File: src/rtl/pfc_pkg.sv
`default_nettype none
// ============================================================================
// Module      : pfc_pkg
// Description : Shared constants and types for the vectored program-flow
//               controller.
// Revision    : 1.0 - initial release
// ============================================================================
package pfc_pkg;

    localparam int c_RESET_ADDR = 'h0000;
    localparam int c_VEC_BASE   = 'h0004;
    localparam int c_VEC_STRIDE = 2;

    // Where the next PC comes from on a non-stalled edge
    typedef enum logic [1:0] {
        PFC_SEQ = 2'd0,
        PFC_BR  = 2'd1,
        PFC_VEC = 2'd2,
        PFC_RET = 2'd3
    } pfc_src_e;

endpackage : pfc_pkg
`default_nettype wire

File: src/rtl/pfc_prio_enc.sv
`default_nettype none
// ============================================================================
// Module      : pfc_prio_enc
// Description : Priority encoder, lowest set index wins; returns valid, the
//               binary index and the matching one-hot vector.
// Revision    : 1.0 - initial release
// ============================================================================
module pfc_prio_enc #(
    parameter  int N   = 4,
    localparam int IDW = (N > 1) ? $clog2(N) : 1
) (
    input  logic [N-1:0]   i_req,
    output logic           o_valid,
    output logic [IDW-1:0] o_id,
    output logic [N-1:0]   o_onehot
);

    always_comb begin
        o_valid  = 1'b0;
        o_id     = '0;
        o_onehot = '0;
        // Scan high to low so the lowest set index is the last one written
        for (int i = N - 1; i >= 0; i--) begin
            if (i_req[i]) begin
                o_valid     = 1'b1;
                o_id        = IDW'(i);
                o_onehot    = '0;
                o_onehot[i] = 1'b1;
            end
        end
    end

endmodule : pfc_prio_enc
`default_nettype wire

File: src/rtl/pfc_vec.sv
`default_nettype none
// ============================================================================
// Module      : pfc_vec
// Description : Program-flow controller with PC, conditional branch, and
//               vectored priority interrupts with return-from-interrupt.
// Revision    : 1.0 - initial release
// ============================================================================
module pfc_vec
    import pfc_pkg::*;
#(
    parameter  int              XLEN       = 16,
    parameter  int              N_INTR     = 4,
    parameter  logic [XLEN-1:0] RESET_ADDR = XLEN'(c_RESET_ADDR),
    parameter  logic [XLEN-1:0] VEC_BASE   = XLEN'(c_VEC_BASE),
    parameter  int              VEC_STRIDE = c_VEC_STRIDE,
    localparam int              IDW        = (N_INTR > 1) ? $clog2(N_INTR) : 1
) (
    input  logic              clk_pc,
    input  logic              rst,
    input  logic              stall,
    input  logic [XLEN-1:0]   cond,
    input  logic [XLEN-1:0]   alu,
    input  logic              pfc_ctrl,
    input  logic              reti,
    input  logic              ie_wr,
    input  logic              ie_wdata,
    input  logic [N_INTR-1:0] intr_req,
    output logic [XLEN-1:0]   pc,
    output logic [XLEN-1:0]   pc_inc,
    output logic [XLEN-1:0]   intr_ra,
    output logic              intr_ie,
    output logic              intr_active,
    output logic [IDW-1:0]    intr_id,
    output logic [N_INTR-1:0] intr_ack,
    output logic [N_INTR-1:0] intr_pend
);

    logic [XLEN-1:0]   r_pc;
    logic [XLEN-1:0]   r_ra;
    logic              r_ie;
    logic              r_active;
    logic [IDW-1:0]    r_id;
    logic [N_INTR-1:0] r_pend;
    logic [N_INTR-1:0] r_req_q;

    logic              w_enc_valid;
    logic [IDW-1:0]    w_enc_id;
    logic [N_INTR-1:0] w_enc_oh;
    logic              w_br_taken;
    logic              w_can_take;
    logic              w_take;
    logic [XLEN-1:0]   w_pc_inc;
    logic [XLEN-1:0]   w_next_pc;
    logic [XLEN-1:0]   w_vec;
    logic [N_INTR-1:0] w_ack;
    logic [N_INTR-1:0] w_rise;
    pfc_src_e          w_src;

    logic [XLEN-1:0]   w_pc_d;
    logic [XLEN-1:0]   w_ra_d;
    logic              w_ie_d;
    logic              w_act_d;
    logic [IDW-1:0]    w_id_d;

    pfc_prio_enc #(
        .N (N_INTR)
    ) u_prio_enc (
        .i_req    (r_pend),
        .o_valid  (w_enc_valid),
        .o_id     (w_enc_id),
        .o_onehot (w_enc_oh)
    );

    assign w_pc_inc   = r_pc + XLEN'(1);
    assign w_br_taken = pfc_ctrl && (cond == '0);
    assign w_next_pc  = w_br_taken ? alu : w_pc_inc;
    assign w_vec      = VEC_BASE + XLEN'(w_enc_id) * XLEN'(VEC_STRIDE);
    assign w_can_take = r_ie && !r_active && w_enc_valid;

    always_comb begin
        w_src = PFC_SEQ;
        if (reti) begin
            w_src = PFC_RET;
        end else if (w_can_take) begin
            w_src = PFC_VEC;
        end else if (w_br_taken) begin
            w_src = PFC_BR;
        end
    end

    assign w_take = !stall && (w_src == PFC_VEC);
    assign w_ack  = w_take ? w_enc_oh : '0;
    assign w_rise = intr_req & ~r_req_q;

    always_comb begin
        w_pc_d  = w_next_pc;
        w_ra_d  = r_ra;
        w_ie_d  = r_ie;
        w_act_d = r_active;
        w_id_d  = r_id;
        case (w_src)
            PFC_RET: begin
                w_pc_d  = r_ra;
                w_ie_d  = 1'b1;
                w_act_d = 1'b0;
            end
            PFC_VEC: begin
                w_pc_d  = w_vec;
                w_ra_d  = w_next_pc;
                w_id_d  = w_enc_id;
                w_ie_d  = 1'b0;
                w_act_d = 1'b1;
            end
            default: begin
                if (ie_wr) begin
                    w_ie_d = ie_wdata;
                end
            end
        endcase
    end

    // Edge capture runs through stalls; a new edge outranks the ack clear
    always_ff @(posedge clk_pc or posedge rst) begin
        if (rst) begin
            r_pc     <= RESET_ADDR;
            r_ra     <= '0;
            r_ie     <= 1'b0;
            r_active <= 1'b0;
            r_id     <= '0;
            r_pend   <= '0;
            r_req_q  <= '0;
        end else begin
            r_req_q <= intr_req;
            r_pend  <= (r_pend & ~w_ack) | w_rise;
            if (!stall) begin
                r_pc     <= w_pc_d;
                r_ra     <= w_ra_d;
                r_ie     <= w_ie_d;
                r_active <= w_act_d;
                r_id     <= w_id_d;
            end
        end
    end

    assign pc          = r_pc;
    assign pc_inc      = w_pc_inc;
    assign intr_ra     = r_ra;
    assign intr_ie     = r_ie;
    assign intr_active = r_active;
    assign intr_id     = r_id;
    assign intr_pend   = r_pend;
    assign intr_ack    = rst ? '0 : w_ack;

endmodule : pfc_vec
`default_nettype wire
File: config.mk
export PLATFORM = asap7
export DESIGN_NAME = pfc_vec
export DESIGN_NICKNAME = d
export VERILOG_FILES = /design/src/rtl/pfc_pkg.sv /design/src/rtl/pfc_prio_enc.sv /design/src/rtl/pfc_vec.sv
export SDC_FILE = /design/constraint.sdc
export NUM_CORES = 1
export LEC_CHECK = 0
export ABC_CLOCK_PERIOD_IN_PS = 310
export BUFFER_PORTS_ARGS = -buffer_cell BUFx2_ASAP7_75t_R
export CELL_PAD_IN_SITES_DETAIL_PLACEMENT = 1
export CELL_PAD_IN_SITES_GLOBAL_PLACEMENT = 1
export CORE_UTILIZATION = 37
export CORNER = TC
export DETAILED_ROUTE_END_ITERATION = 12
export PLACE_DENSITY = 0.87
export SETUP_SLACK_MARGIN = 5.0
export SYNTH_ARGS = -nofsm -noshare
export SYNTH_HDL_FRONTEND = slang
export SYNTH_SLANG_ARGS = --single-unit
File: constraint.sdc
# times in ps, capacitances in fF
create_clock -name clk_pc -period 310 [get_ports clk_pc]
set_input_delay 31 -clock clk_pc [delete_from_list [all_inputs] [get_ports clk_pc]]
set_output_delay 31 -clock clk_pc [all_outputs]
set_load 5 [all_outputs]
File: asap7_excerpts/config.mk
# From asap7/config.mk (excerpt)
# A value set with ?= is a default, which the design's own settings replace.
export DONT_USE_CELLS          = *x1p*_ASAP7* *xp*_ASAP7*
export DONT_USE_CELLS          += SDF* ICG*
export IO_PLACER_H             ?= M4
export IO_PLACER_V             ?= M5
export PLACE_DENSITY ?= 0.60
export MIN_ROUTING_LAYER       ?= M2
export MIN_CLK_ROUTING_LAYER   ?= M4
export MAX_ROUTING_LAYER       ?= M7
File: asap7_excerpts/tech.lef
# From asap7/lef/asap7_tech_1x_201209.lef (excerpt)
LAYER M2
  TYPE ROUTING ;
  DIRECTION HORIZONTAL ;
  WIDTH 0.018 ;
  PITCH 0.045 0.036 ;
END M2
LAYER M3
  TYPE ROUTING ;
  DIRECTION VERTICAL ;
  PITCH 0.036 ;
  WIDTH 0.018 ;
END M3
LAYER M4
  TYPE ROUTING ;
  DIRECTION HORIZONTAL ;
  PITCH 0.048 ;
  WIDTH 0.024 ;
END M4
LAYER M5
  TYPE ROUTING ;
  DIRECTION VERTICAL ;
  PITCH 0.048 ;
  WIDTH 0.024 ;
END M5
LAYER M6
  TYPE ROUTING ;
  DIRECTION HORIZONTAL ;
  PITCH 0.064 ;
  WIDTH 0.032 ;
END M6
LAYER M7
  TYPE ROUTING ;
  DIRECTION VERTICAL ;
  PITCH 0.064 ;
  WIDTH 0.032 ;
  TYPE ROUTING ;
  DIRECTION VERTICAL ;
END M7
# From asap7/lef/asap7sc7p5t_28_R_1x_220121a.lef (excerpt)
SITE asap7sc7p5t
  CLASS CORE ;
  SIZE 0.054 BY 0.270 ;
END asap7sc7p5t
File: asap7_excerpts/setRC.tcl
# From asap7/setRC.tcl (excerpt)
# Resistance in kohm and capacitance in fF, per um of wire. Final timing uses extracted values instead.
set_layer_rc -layer M2 -resistance 4.62311E-02 -capacitance 1.84542E-01
set_layer_rc -layer M3 -resistance 3.63251E-02 -capacitance 1.53955E-01
set_layer_rc -layer M4 -resistance 2.03083E-02 -capacitance 1.89434E-01
set_layer_rc -layer M5 -resistance 1.93005E-02 -capacitance 1.71593E-01
set_layer_rc -layer M6 -resistance 1.18619E-02 -capacitance 1.76146E-01
set_layer_rc -layer M7 -resistance 1.25311E-02 -capacitance 1.47030E-01
set_wire_rc -signal -resistance 3.23151E-02 -capacitance 1.73323E-01
set_wire_rc -clock -resistance 5.13971E-02 -capacitance 1.44549E-01
File: asap7_excerpts/cells.lib
/* Excerpt of the cell library that the flow read, with its values unchanged. Cells: for some kinds
   of gate, the type with the most total area after synthesis (run 1). It also covers part of the
   worst setup path after synthesis (run 1). Some of that path's arcs have their delay table, with
   only the index points near the path's slews and loads. Where several tables fit an arc's edges,
   the slowest sets its delay; tables that set no delay on this path are left out. All files have
   the units and conditions of the first. Everything else is left out. */
/* asap7/lib/NLDM/asap7sc7p5t_AO_RVT_TT_nldm_211120.lib.gz */
library (asap7sc7p5t_AO_RVT_TT_nldm_211120) {
  delay_model : table_lookup;
  capacitive_load_unit (1,ff);
  leakage_power_unit : "1pW";
  time_unit : "1ps";
  voltage_unit : "1V";
  nom_temperature : 25;
  nom_voltage : 0.7;
  operating_conditions (PVT_0P7V_25C) {
    process : 1;
    temperature : 25;
    voltage : 0.7;
  }
  lu_table_template (delay_template_7x7_x1) {
    variable_1 : input_net_transition;
    variable_2 : total_output_net_capacitance;
  }
  cell (AO21x1_ASAP7_75t_R) {
    area : 0.08748;
    leakage_power () {
      value : 121.333;
    }
    pin (Y) {
      direction : output;
      function : "(A1 * A2) + (B)";
      max_capacitance : 46.08;
    }
    pin (A1) {
      direction : input;
      capacitance : 0.556025;
    }
    pin (A2) {
      direction : input;
      capacitance : 0.57002;
    }
    pin (B) {
      direction : input;
      capacitance : 0.570737;
    }
  }
  cell (AO221x2_ASAP7_75t_R) {
    area : 0.16038;
    pin (Y) {
      direction : output;
      function : "(A1 * A2) + (B1 * B2) + (C)";
      max_capacitance : 92.16;
      timing () {
        related_pin : "B2";
        timing_sense : positive_unate;
        timing_type : combinational;
        when : "(A1 * !A2 * B1 * !C)";
        cell_rise (delay_template_7x7_x1) {
          index_1 ("10, 20, 40");
          index_2 ("1.44, 2.88");
          values ( \
            "29.165, 33.4181", \
            "31.3372, 35.5726", \
            "35.8207, 40.0598" \
          );
        }
      }
    }
    pin (A1) {
      direction : input;
      capacitance : 0.47135;
    }
    pin (A2) {
      direction : input;
      capacitance : 0.437134;
    }
    pin (B1) {
      direction : input;
      capacitance : 0.517559;
    }
    pin (B2) {
      direction : input;
      capacitance : 0.484716;
    }
    pin (C) {
      direction : input;
      capacitance : 0.481283;
    }
  }
}
/* asap7/lib/NLDM/asap7sc7p5t_INVBUF_RVT_TT_nldm_220122.lib.gz */
library (asap7sc7p5t_INVBUF_RVT_TT_nldm_211120) {
  cell (INVx1_ASAP7_75t_R) {
    area : 0.04374;
    leakage_power () {
      value : 51.1588;
    }
    pin (Y) {
      direction : output;
      function : "!A";
      max_capacitance : 46.08;
    }
    pin (A) {
      direction : input;
      capacitance : 0.619928;
    }
  }
}
/* asap7/lib/NLDM/asap7sc7p5t_OA_RVT_TT_nldm_211120.lib.gz */
library (asap7sc7p5t_OA_RVT_TT_nldm_211120) {
  cell (OA21x2_ASAP7_75t_R) {
    area : 0.10206;
    leakage_power () {
      value : 177.822;
    }
    pin (Y) {
      direction : output;
      function : "(A1 * B) + (A2 * B)";
      max_capacitance : 92.16;
    }
    pin (A1) {
      direction : input;
      capacitance : 0.554684;
    }
    pin (A2) {
      direction : input;
      capacitance : 0.584891;
    }
    pin (B) {
      direction : input;
      capacitance : 0.572654;
    }
  }
}
/* asap7/lib/NLDM/asap7sc7p5t_SEQ_RVT_TT_nldm_220123.lib */
library (asap7sc7p5t_SEQ_RVT_TT_nldm_220123) {
  lu_table_template (delay_template_7x7) {
    variable_1 : input_net_transition;
    variable_2 : total_output_net_capacitance;
  }
  cell (DFFASRHQNx1_ASAP7_75t_R) {
    area : 0.37908;
    leakage_power () {
      value : 288.555;
    }
    pin (QN) {
      direction : output;
      function : "IQN";
      max_capacitance : 46.08;
      timing () {
        related_pin : "CLK";
        timing_sense : non_unate;
        timing_type : rising_edge;
        cell_fall (delay_template_7x7) {
          index_1 ("5, 10, 20");
          index_2 ("2.88, 5.76, 11.52");
          values ( \
            "67.2161, 80.6453, 102.26", \
            "68.9454, 82.3745, 103.994", \
            "72.3062, 85.7377, 107.359" \
          );
        }
      }
    }
    pin (CLK) {
      direction : input;
      capacitance : 0.462899;
    }
    pin (D) {
      direction : input;
      capacitance : 0.561679;
    }
    pin (RESETN) {
      direction : input;
      capacitance : 0.73979;
    }
    pin (SETN) {
      direction : input;
      capacitance : 1.07945;
    }
    ff (IQN,IQNN) {
      clear : "!SETN";
      clocked_on : "CLK";
      next_state : "!D";
      preset : "!RESETN";
    }
  }
}
/* asap7/lib/NLDM/asap7sc7p5t_SIMPLE_RVT_TT_nldm_211120.lib.gz */
library (asap7sc7p5t_SIMPLE_RVT_TT_nldm_211120) {
  lu_table_template (delay_template_7x7_x1) {
    variable_1 : input_net_transition;
    variable_2 : total_output_net_capacitance;
  }
  cell (NOR3x1_ASAP7_75t_R) {
    area : 0.16038;
    leakage_power () {
      value : 93.686;
    }
    pin (Y) {
      direction : output;
      function : "(!A * !B * !C)";
      max_capacitance : 46.08;
    }
    pin (A) {
      direction : input;
      capacitance : 1.31584;
    }
    pin (B) {
      direction : input;
      capacitance : 1.27821;
    }
    pin (C) {
      direction : input;
      capacitance : 1.2352;
    }
  }
  cell (OR5x1_ASAP7_75t_R) {
    area : 0.11664;
    pin (Y) {
      direction : output;
      function : "(A) + (B) + (C) + (D) + (E)";
      max_capacitance : 46.08;
      timing () {
        related_pin : "A";
        timing_sense : positive_unate;
        timing_type : combinational;
        cell_fall (delay_template_7x7_x1) {
          index_1 ("10, 20");
          index_2 ("0.72, 1.44, 2.88");
          values ( \
            "37.5952, 42.1319, 49.4016", \
            "39.6662, 44.2094, 51.4692" \
          );
        }
      }
    }
    pin (A) {
      direction : input;
      capacitance : 0.516661;
    }
    pin (B) {
      direction : input;
      capacitance : 0.469667;
    }
    pin (C) {
      direction : input;
      capacitance : 0.468006;
    }
    pin (D) {
      direction : input;
      capacitance : 0.468636;
    }
    pin (E) {
      direction : input;
      capacitance : 0.505944;
    }
  }
  cell (XNOR2x1_ASAP7_75t_R) {
    area : 0.17496;
    pin (Y) {
      direction : output;
      function : "(A * B) + (!A * !B)";
      max_capacitance : 46.08;
      timing () {
        related_pin : "B";
        timing_sense : negative_unate;
        timing_type : combinational;
        when : "!A";
        cell_rise (delay_template_7x7_x1) {
          index_1 ("20, 40, 80");
          index_2 ("2.88, 5.76, 11.52");
          values ( \
            "22.7931, 34.0636, 56.2864", \
            "27.8276, 39.3566, 61.7714", \
            "35.4204, 49.0913, 72.5696" \
          );
        }
      }
    }
    pin (A) {
      direction : input;
      capacitance : 1.51956;
    }
    pin (B) {
      direction : input;
      capacitance : 1.51635;
    }
  }
}
### The excerpt's cells in the synthesized netlist (run 1)

Instances and area
* DFFASRHQNx1: count 44, area 16.680 um2
* OA21x2: count 29, area 2.960 um2
* INVx1: count 61, area 2.668 um2
* NOR3x1: count 15, area 2.406 um2
* AO21x1: count 21, area 1.837 um2
* XNOR2x1: count 3, area 0.525 um2
* OR5x1: count 4, area 0.467 um2
* AO221x2: count 1, area 0.160 um2
* types not in the excerpt (25): count 137, area 14.463 um2
* all cells: count 315, area 42.165 um2

### Cell delays on the worst setup path before layout (run 1)

No wires, ideal clock.

* path type: register -> register
* clock arrival at the launching flip-flop: 0.0 ps

Arcs
* DFFASRHQNx1: timing arc CLK to QN, edge in and out rise to fall, input transition 0.0 ps, fanout 2, output load 6.20 fF, cell delay 80.6 ps, arrival at the output 80.6 ps
* BUFx6f: timing arc A to Y, edge in and out fall to fall, input transition 59.2 ps, fanout 7, output load 4.95 fF, cell delay 33.0 ps, arrival at the output 113.6 ps
* OR5x1: timing arc A to Y, edge in and out fall to fall, input transition 12.3 ps, fanout 1, output load 1.20 fF, cell delay 41.1 ps, arrival at the output 154.7 ps
* BUFx6f: timing arc A to Y, edge in and out fall to fall, input transition 20.1 ps, fanout 9, output load 6.00 fF, cell delay 23.7 ps, arrival at the output 178.4 ps
* OR5x1: timing arc E to Y, edge in and out fall to fall, input transition 11.7 ps, fanout 1, output load 1.52 fF, cell delay 51.7 ps, arrival at the output 230.1 ps
* XNOR2x1: timing arc B to Y, edge in and out fall to rise, input transition 22.5 ps, fanout 2, output load 5.57 fF, cell delay 34.0 ps, arrival at the output 264.1 ps
* AO21x1: timing arc A2 to Y, edge in and out rise to rise, input transition 60.7 ps, fanout 2, output load 1.03 fF, cell delay 29.6 ps, arrival at the output 293.7 ps
* AO221x2: timing arc B2 to Y, edge in and out rise to rise, input transition 14.8 ps, fanout 1, output load 0.56 fF, cell delay 27.6 ps, arrival at the output 321.3 ps

* data arrival time: 321.3 ps
* data required time: 288.8 ps
* slack: -32.5 ps

==> results.json, run 1 <==
{
  "grt_pass1_vias": 3731,
  "cts_tree": "built",
  "route.detailed.drc": 0,
  "crit_start": "pc[4]",
  "worstRegToRegCells": 8,
  "final_common_cell": "BUFx2",
  "finalCritPeriodShare": 1.13,
  "drv_cap": 0,
  "wl_mm": 1.23,
  "dr_wl_m4_um": 106,
  "dp_hpwl_um": 914,
  "die_y_um": 12.7,
  "cp.arrival_ps": 319,
  "rows": 39,
  "vdd_drop_max_uv": 5680,
  "worstHoldStart": "intr_req[3]",
  "netlist_area_sq_um": 42.2,
  "status": "finished, violations left",
  "ys_types": 33,
  "final_cells": 569,
  "io_pins": 103,
  "timing.rr.start": "pc[4]",
  "slowest_stage": "OR5x2",
  "place.gp.congestion": 0.538,
  "grt_overflow": 0,
  "crit_chain": "OR5x2 > OR4x2 > OR2x2 > AND2x4 > BUFx6f",
  "crit_end": "pc_inc[13]",
  "critPathKind": "reg -> out",
  "cp.required_ps": 279,
  "ctsRootBufferMaster": "BUFx4",
  "setup_ws_ps": -40.0,
  "leakagePower_nw": 42.8,
  "final_cell_mix": "96 x BUFx2, 59 x INVx1, 44 x DFFASRHQNx1, 44 x TIEHIx1, 38 x BUFx3",
  "r2r-end": "intr_ra[12]",
  "r2r_slack_ps": -1,
  "grt_max_degree": 45,
  "drt-m2-wl_um": 437,
  "vias": 3760,
  "worst_setup_path_start_kind": "register",
  "ys_ff_latch": 44,
  "die_width_um": 12.7,
  "setup_viol": 15,
  "end_kind": "output port",
  "initialDrtViolationCount": 70,
  "syn_inst": 315,
  "relSlewSlack": 0.578,
  "hold_viol": 0,
  "ys_warn_count": 1,
  "final_nets": 535,
  "area_growth_syn_to_layout_pct": 36.8,
  "numCtsBuffers": 5,
  "power_density_mw_per_mm2": 15700,
  "die_area_sq_um": 161,
  "slowest_delay_ps": 69,
  "synth.avg_cell_area_sq_um": 0.134,
  "cts.sink_count": 44,
  "detail-route-antenna-nets": 0,
  "skew_ps": 4.91,
  "n_antenna_cell": 0,
  "max_freq_mhz": 2860,
  "viasPerCell": 6.61,
  "violations": "negative setup slack",
  "grt_pass1_wl_mm": 1.90,
  "hold_class": "in -> reg",
  "drtPass1Iterations": 4,
  "port_buffers": 102,
  "maxSlewViolCount": 0,
  "total_power_uw": 907,
  "wl_m3_um": 639,
  "rsz0062_at_grt": "true",
  "coreArea_sq_um": 112,
  "grt_use_total": 0.0913,
  "setup_tns_ps": -294,
  "drive_gt1_frac": 0.464,
  "wl_per_cell_um": 2.16,
  "period_minus_slack_ps": 350,
  "insertion_delay_ps": 58,
  "worstMarginPinSlew_ps": 135,
  "clk_pin_slew_ps": 26,
  "cts_buffer_depth": 2,
  "yosysSeqAreaShare": 0.396,
  "h-tree-depth": 2,
  "critPathMaxFanout": 6,
  "numPlacedInstances": 540,
  "start_util": 0.376
}
per-stage QoR:
stage                     cell area [sq um]  hold slack, ps  setup slack (ps)   util
final                                  57.7            5.43             -40.0  0.515
after global routing                   57.7            4.54             -47.4  0.515
after CTS                              57.3           0.153             -38.7  0.511
after detailed placement               54.3            37.8            -0.790  0.484
after global placement                 54.3            37.5              5.51  0.484
after floorplan                        44.4            20.6             -32.0      -
cell type report:
class	count	area [sq um]
Tie cell	44	1.92
Clock inverter	1	0.0729
Clock buffer	5	0.510
Multi-Input combinational cell	190	21.4
Inverter	61	2.70
Fill cell	824	54.4
Tap cell	78	2.27
Timing Repair Buffer	146	12.1
Sequential cell	44	16.7
worst min-delay path by stage:
stage,to,cells past startpoint,slack (ps)
after floorplan,r_req_q[0],0,21
after global placement,r_req_q[2],1,38
after detailed placement,r_req_q[2],1,38
after CTS,intr_ie,3,0.2
after global routing,r_req_q[2],3,5
final,r_req_q[3],3,5
Yosys cell counts, drive strengths merged:
cell,number,share of area
OA31,1,0.0052
OA211,7,0.019
BUF,19,0.038
OR4,9,0.022
OAI21,12,0.033
OA21,29,0.070
OR3,18,0.037
AO22,2,0.0062
AND4,3,0.0073
AO221,6,0.021
AOI211,1,0.0041
AOI22,2,0.0069
DFFASRHQN,44,0.40
AO31,2,0.011
AND3,14,0.029
XNOR2,8,0.031
NAND2,8,0.017
NOR3,15,0.057
OR2,7,0.015
AND2,10,0.021
OR5,4,0.011
TIEHI,1,0.0010
NOR2,2,0.0041
OA22,7,0.024
INV,61,0.063
AOI21,2,0.0055
AO21,21,0.044
power breakdown:
group | internal, mW | switching (mW) | total (mW)
clock network | 0.0309 | 0.0544 | 0.0853
logic | 0.239 | 0.311 | 0.550
registers | 0.234 | 0.0380 | 0.272
total | 0.504 | 0.403 | 0.907
registers in the layout, summed over array words and instances, names as in the netlist:
signal       cells
r_req_q          4
intr_ie          1
intr_active      1
intr_pend        4
pc              16
intr_id          2
intr_ra         16
per-layer routing:
| metal | vias to the layer above | share of wire | track usage |
|---|---|---|---|
| M3 | 255 | 0.52 | 0.198 |
| M5 | 0 | 0.035 | 0.0256 |
| M7 | - | 0 | 0 |
| M4 | 55 | 0.086 | 0.0255 |
| M1 | 1377 | - | - |
| M6 | 0 | 0 | 0 |
| M2 | 2073 | 0.36 | 0.194 |
cell families after synthesis:
group,Yosys count,synth area share
compound gates,92,0.251
xor+xnor,8,0.0315
buf+inv,80,0.101
flops,44,0.396
other cells,1,0.00104
simple gates,90,0.220
timing repair:
action                                 CTS  global route
hold buffers                             8             1
endpoints found under the hold margin    8             1
gates resized for setup                 36             1
setup buffers                           11             4
pin swaps                               20             5
setup endpoints to repair               14            16
worst max-delay path, delay by kind of cell, from the launching register on:
family	cells	cell delay [ps]
flip-flops	1	64
AND/OR/NAND/NOR	4	178
buffers and inverters	1	18
Power figures use the tool's default switching activity.
==> inputs of run 2 (changes only) <==
--- a/config.mk
+++ b/config.mk
@@ -7,12 +7,10 @@
 export LEC_CHECK = 0
 export ABC_CLOCK_PERIOD_IN_PS = 310
 export BUFFER_PORTS_ARGS = -buffer_cell BUFx2_ASAP7_75t_R
-export CELL_PAD_IN_SITES_DETAIL_PLACEMENT = 1
-export CELL_PAD_IN_SITES_GLOBAL_PLACEMENT = 1
-export CORE_UTILIZATION = 37
+export CORE_UTILIZATION = 47
 export CORNER = TC
 export DETAILED_ROUTE_END_ITERATION = 12
-export PLACE_DENSITY = 0.87
+export PLACE_DENSITY = 0.88
 export SETUP_SLACK_MARGIN = 5.0
 export SYNTH_ARGS = -nofsm -noshare
 export SYNTH_HDL_FRONTEND = slang
==> run 2 against run 1 <==
The run still ends with negative setup slack unresolved. Clock skew increased by 2.3 ps. Largest power group unchanged. Global-route usage increased by 0.47 points. Clock power increased by 3.8%. Largest cell class unchanged. Critical path type unchanged.
==> results.json, run 2 (synthesis results as in run 1) <==
{
  "grt_pass1_wl_mm": 1.68,
  "final_nets": 538,
  "place.gp.congestion": 0.552,
  "worst_setup_path_start_kind": "register",
  "n_antenna_cell": 0,
  "final_cells": 564,
  "dr_wl_m4_um": 127,
  "wl_mm": 1.07,
  "area_growth_syn_to_layout_pct": 37.2,
  "pre_cts_slack_ps": 12.0,
  "grt_use_total": 0.0960,
  "period_minus_slack_ps": 354,
  "io_pins": 103,
  "max_freq_mhz": 2820,
  "cp.arrival_ps": 323,
  "drtPass1Iterations": 3,
  "finalCritPeriodShare": 1.14,
  "vdd_drop_max_uv": 5680,
  "dp_hpwl_um": 824,
  "power.share.clock": 0.096,
  "setup_ws_ps": -44.4,
  "die_width_um": 11.5,
  "p_int_uw": 518,
  "critPathKind": "reg -> out",
  "grt_pass1_vias": 3474,
  "status": "finished, violations left",
  "cts_tree": "built",
  "ctsRootBufferMaster": "BUFx2",
  "crit_chain": "OR5x2 > OR4x2 > OR2x2 > AND2x4 > BUFx6f",
  "comb_power_share": 0.613,
  "die_y_um": 11.5,
  "final_common_cell": "BUFx2",
  "numCtsBuffers": 5,
  "vias": 3703,
  "route.detailed.drc": 0,
  "final_cell_mix": "104 x BUFx2, 59 x INVx1, 44 x DFFASRHQNx1, 44 x TIEHIx1, 38 x BUFx3",
  "coreArea_sq_um": 86.3,
  "drv_cap": 0,
  "worstMarginPinSlew_ps": 160,
  "swShare": 0.439,
  "wl_per_cell_um": 1.90,
  "viasPerCell": 6.57,
  "final_area_sq_um": 57.9,
  "power_frac_seq": 0.291,
  "power_density_mw_per_mm2": 16000,
  "grt_overflow": 0,
  "rows": 34,
  "wl_m3_um": 529,
  "hold_class": "in -> reg",
  "drt-m2-wl_um": 371,
  "cts_buffer_depth": 2,
  "die_area_sq_um": 132,
  "leakagePower_nw": 42.8,
  "relSlewSlack": 0.500,
  "maxSlewViolCount": 0,
  "violations": "negative setup slack",
  "p_sw_uw": 405,
  "initialDrtViolationCount": 112,
  "fillers": 417,
  "clk_pin_slew_ps": 42,
  "cp.required_ps": 279,
  "setup_viol": 12,
  "start_util": 0.489,
  "hold_viol": 0,
  "port_buffers": 102,
  "numPlacedInstances": 529,
  "placed_cell_area_sq_um": 53.9,
  "end_kind": "output port",
  "grt_max_degree": 45,
  "critPathMaxFanout": 8,
  "slowest_delay_ps": 71,
  "insertion_delay_ps": 56,
  "drive_gt1_frac": 0.470,
  "skew_ps": 7.21,
  "detail-route-antenna-nets": 0,
  "h-tree-depth": 2,
  "slowest_stage": "OR5x2",
  "rsz0062_at_grt": "true",
  "cts.sink_count": 44
}
run 2: cell types whose count changed in the layout (fill, tap and decap cells not counted), sizes merged:
cell / delta
BUF: +5
run 2: layer usage:
metal	vias to the layer above	GRT usage	share of wire
M7	-	0	0
M6	0	0	0
M5	0	0.0271	0.038
M4	53	0.0271	0.12
M3	320	0.194	0.49
M2	1945	0.220	0.35
M1	1385	-	-
run 2: timing repair:
action                                 CTS  global route
setup endpoints to repair               14            17
setup buffers                           11             4
pin swaps                               16            12
hold buffers                            10             3
gates resized for setup                 31            13
gates cloned                             0             0
endpoints found under the hold margin   11             3
run 2: worst paths after layout:
check,from,end,slack [ps],depth (start not counted)
hold reg to reg,intr_id[1],intr_id[1],57,1
hold / removal,intr_req[2],r_req_q[2],3,3
setup reg to reg,pc[4],pc[14],0.7,6
setup / recovery,pc[4],pc_inc[13],-44,5
min in group asynchronous,rst,intr_pend[0],6,3
max in group asynchronous,rst,pc[8],252,3
run 2: worst max-delay path: cells and delay by family, from the launching register on:
| kind | cells | cell delay (ps) |
|---|---|---|
| buffers and inverters | 1 | 18 |
| DFF | 1 | 68 |
| and+or+nand+nor | 4 | 182 |
run 2: area by class of cell:
class	count	area (sq um)	share of cell area
tap	68	1.98	0.0343
timing repair buffer	149	12.4	0.214
clock buffer	7	0.642	0.0111
inverter	61	2.70	0.0466
sequential	44	16.7	0.288
multi-input combinational	190	21.5	0.371
clock inverter	1	0.0729	0.00126
tie	44	1.92	0.0333
run 2: power groups by stage:
| stage | Clock [mW] | Sequential [mW] | Combinational, mW |
|---|---|---|---|
| global placement | 0 | 0.273 | 0.518 |
| CTS | 0.0885 | 0.268 | 0.552 |
| floorplan | 0 | 0.278 | 0.379 |
| finish | 0.0885 | 0.269 | 0.567 |
| global route | 0.0941 | 0.272 | 0.585 |
| detailed placement | 0 | 0.275 | 0.521 |
run 2: stage by stage:
step	utilization	hold WS, ps	power (mW)	setup TNS, ps
after floorplan	-	20.6	0.657	-221
after global placement	0.625	37.5	0.791	0
after detailed placement	0.625	37.7	0.796	0
after CTS	0.661	1.55	0.909	-239
after global routing	0.671	0.338	0.951	-378
final	0.671	3.07	0.924	-227
==> inputs of run 3 (changes only) <==
--- a/config.mk
+++ b/config.mk
@@ -10,6 +10,7 @@
 export CORE_UTILIZATION = 47
 export CORNER = TC
 export DETAILED_ROUTE_END_ITERATION = 12
+export MAX_ROUTING_LAYER = M5
 export PLACE_DENSITY = 0.88
 export SETUP_SLACK_MARGIN = 5.0
 export SYNTH_ARGS = -nofsm -noshare
==> run 3 against run 2 <==
The run still ends with negative setup slack unresolved. Critical path type unchanged. Highest routed layer unchanged. Combinational power shrank 0.9%. Final cell count shrank 0.35%. Cell area shrank 0.71%.
==> results.json, run 3 (synthesis results as in run 1) <==
{
  "port_buffers": 102,
  "vias": 3737,
  "seq_area_sq_um": 16.7,
  "worst_setup_path_start_kind": "register",
  "cts_tree": "built",
  "max_freq_mhz": 2830,
  "wl_per_cell_um": 1.96,
  "route.detailed.drc": 0,
  "hold_class": "in -> reg",
  "hold_viol": 0,
  "initialDrtViolationCount": 106,
  "status": "finished, violations left",
  "die_area_sq_um": 132,
  "ctsRootBufferMaster": "BUFx2",
  "vdd_drop_max_uv": 4840,
  "insertion_delay_ps": 56,
  "grt_use_total": 0.132,
  "drive_gt1_frac": 0.468,
  "placed_cell_area_sq_um": 53.9,
  "skew_ps": 6.25,
  "setup_viol": 13,
  "setup_ws_ps": -43.4,
  "die_y_um": 11.5,
  "numCtsBuffers": 5,
  "violations": "negative setup slack",
  "start_util": 0.489,
  "rows": 34,
  "grt_overflow": 0,
  "dp_hpwl_um": 846,
  "final_nets": 536,
  "final_common_cell": "BUFx2",
  "period_minus_slack_ps": 353,
  "grt_pass1_wl_mm": 1.75,
  "place.gp.congestion": 0.605,
  "setup_tns_ps": -292,
  "wl_m3_um": 561,
  "fillers": 427,
  "drt-m2-wl_um": 367,
  "hold_ws_ps": 2.87,
  "cts_buffer_depth": 2,
  "io_pins": 103,
  "die_width_um": 11.5,
  "wl_mm": 1.10,
  "multi_input_area_sq_um": 21.4,
  "worstMarginPinSlew_ps": 137,
  "critPathKind": "reg -> out",
  "power_density_mw_per_mm2": 16000,
  "maxSlewViolCount": 0,
  "final_cell_mix": "103 x BUFx2, 59 x INVx1, 44 x DFFASRHQNx1, 44 x TIEHIx1, 40 x BUFx3",
  "coreArea_sq_um": 86.3,
  "cts.sink_count": 44,
  "drv_cap": 0,
  "total_power_uw": 920,
  "grt_max_degree": 45,
  "area_growth_syn_to_layout_pct": 36.2,
  "finalCritPeriodShare": 1.14,
  "end_kind": "output port",
  "critPathMaxFanout": 6,
  "viasPerCell": 6.65,
  "rsz0062_at_grt": "true",
  "dr_wl_m4_um": 129,
  "detail-route-antenna-nets": 0,
  "n_antenna_cell": 0,
  "h-tree-depth": 2,
  "clk_pin_slew_ps": 40,
  "cp.required_ps": 279,
  "relSlewSlack": 0.573,
  "final_area_sq_um": 57.4,
  "leakagePower_nw": 42.3,
  "grt_pass1_vias": 3621,
  "cp.arrival_ps": 322,
  "drtPass1Iterations": 4
}
run 3: layout make-up:
type / count / share of cell area
multi-input combinational: 190 / 0.373
clock inverter: 1 / 0.00152
sequential: 44 / 0.290
tap: 68 / 0.0345
tie: 44 / 0.0335
clock buffer: 7 / 0.0107
inverter: 61 / 0.0470
timing repair buffer: 147 / 0.209
run 3: timing repair:
action / in CTS / in global routing
setup endpoints to repair: 14 / 17
setup buffers: 14 / 2
hold endpoints to repair: 11 / 0
resized for setup: 35 / 0
pin swaps: 19 / 5
hold buffers: 10 / 0
run 3: report_power, final:
part	leakage (nW)	internal (mW)	switching (mW)
Combinational	33.5	0.245	0.317
Sequential	8.05	0.233	0.0366
Clock	0.750	0.0320	0.0564
run 3: final timing paths:
path | endpoint | slack [ps] | from | cells past startpoint
min reg2reg | intr_pend[0] | 57 | r_req_q[0] | 1
min in group asynchronous | intr_active | 15 | rst | 3
min | r_req_q[2] | 3 | intr_req[2] | 3
max reg2reg | pc[14] | 6 | pc[4] | 6
max in group asynchronous | pc[1] | 254 | rst | 3
max | pc_inc[13] | -43 | pc[4] | 5
run 3: metrics by stage:
stage,util,std cells,worst slack [ps]
detailed placement,0.625,529,9.29
global placement,0.625,529,13.8
global route,0.666,562,-51.5
finish,0.666,562,-43.4
floorplan,-,358,-32.0
CTS,0.665,561,-41.2
run 3: worst max-delay path, cell delays in order (launching register included):
cell	delay, ps
DFFASRHQNx1	68
OR5x2	69
OR4x2	60
OR2x2	32
AND2x4	20
BUFx6f	18
run 3: layer usage:
metal,up-vias,part of all wire,track usage
M4,59,0.12,0.0286
M6,0,0,-
M1,1380,-,-
M3,330,0.51,0.219
M7,-,0,-
M2,1968,0.33,0.217
M5,0,0.037,0.0267
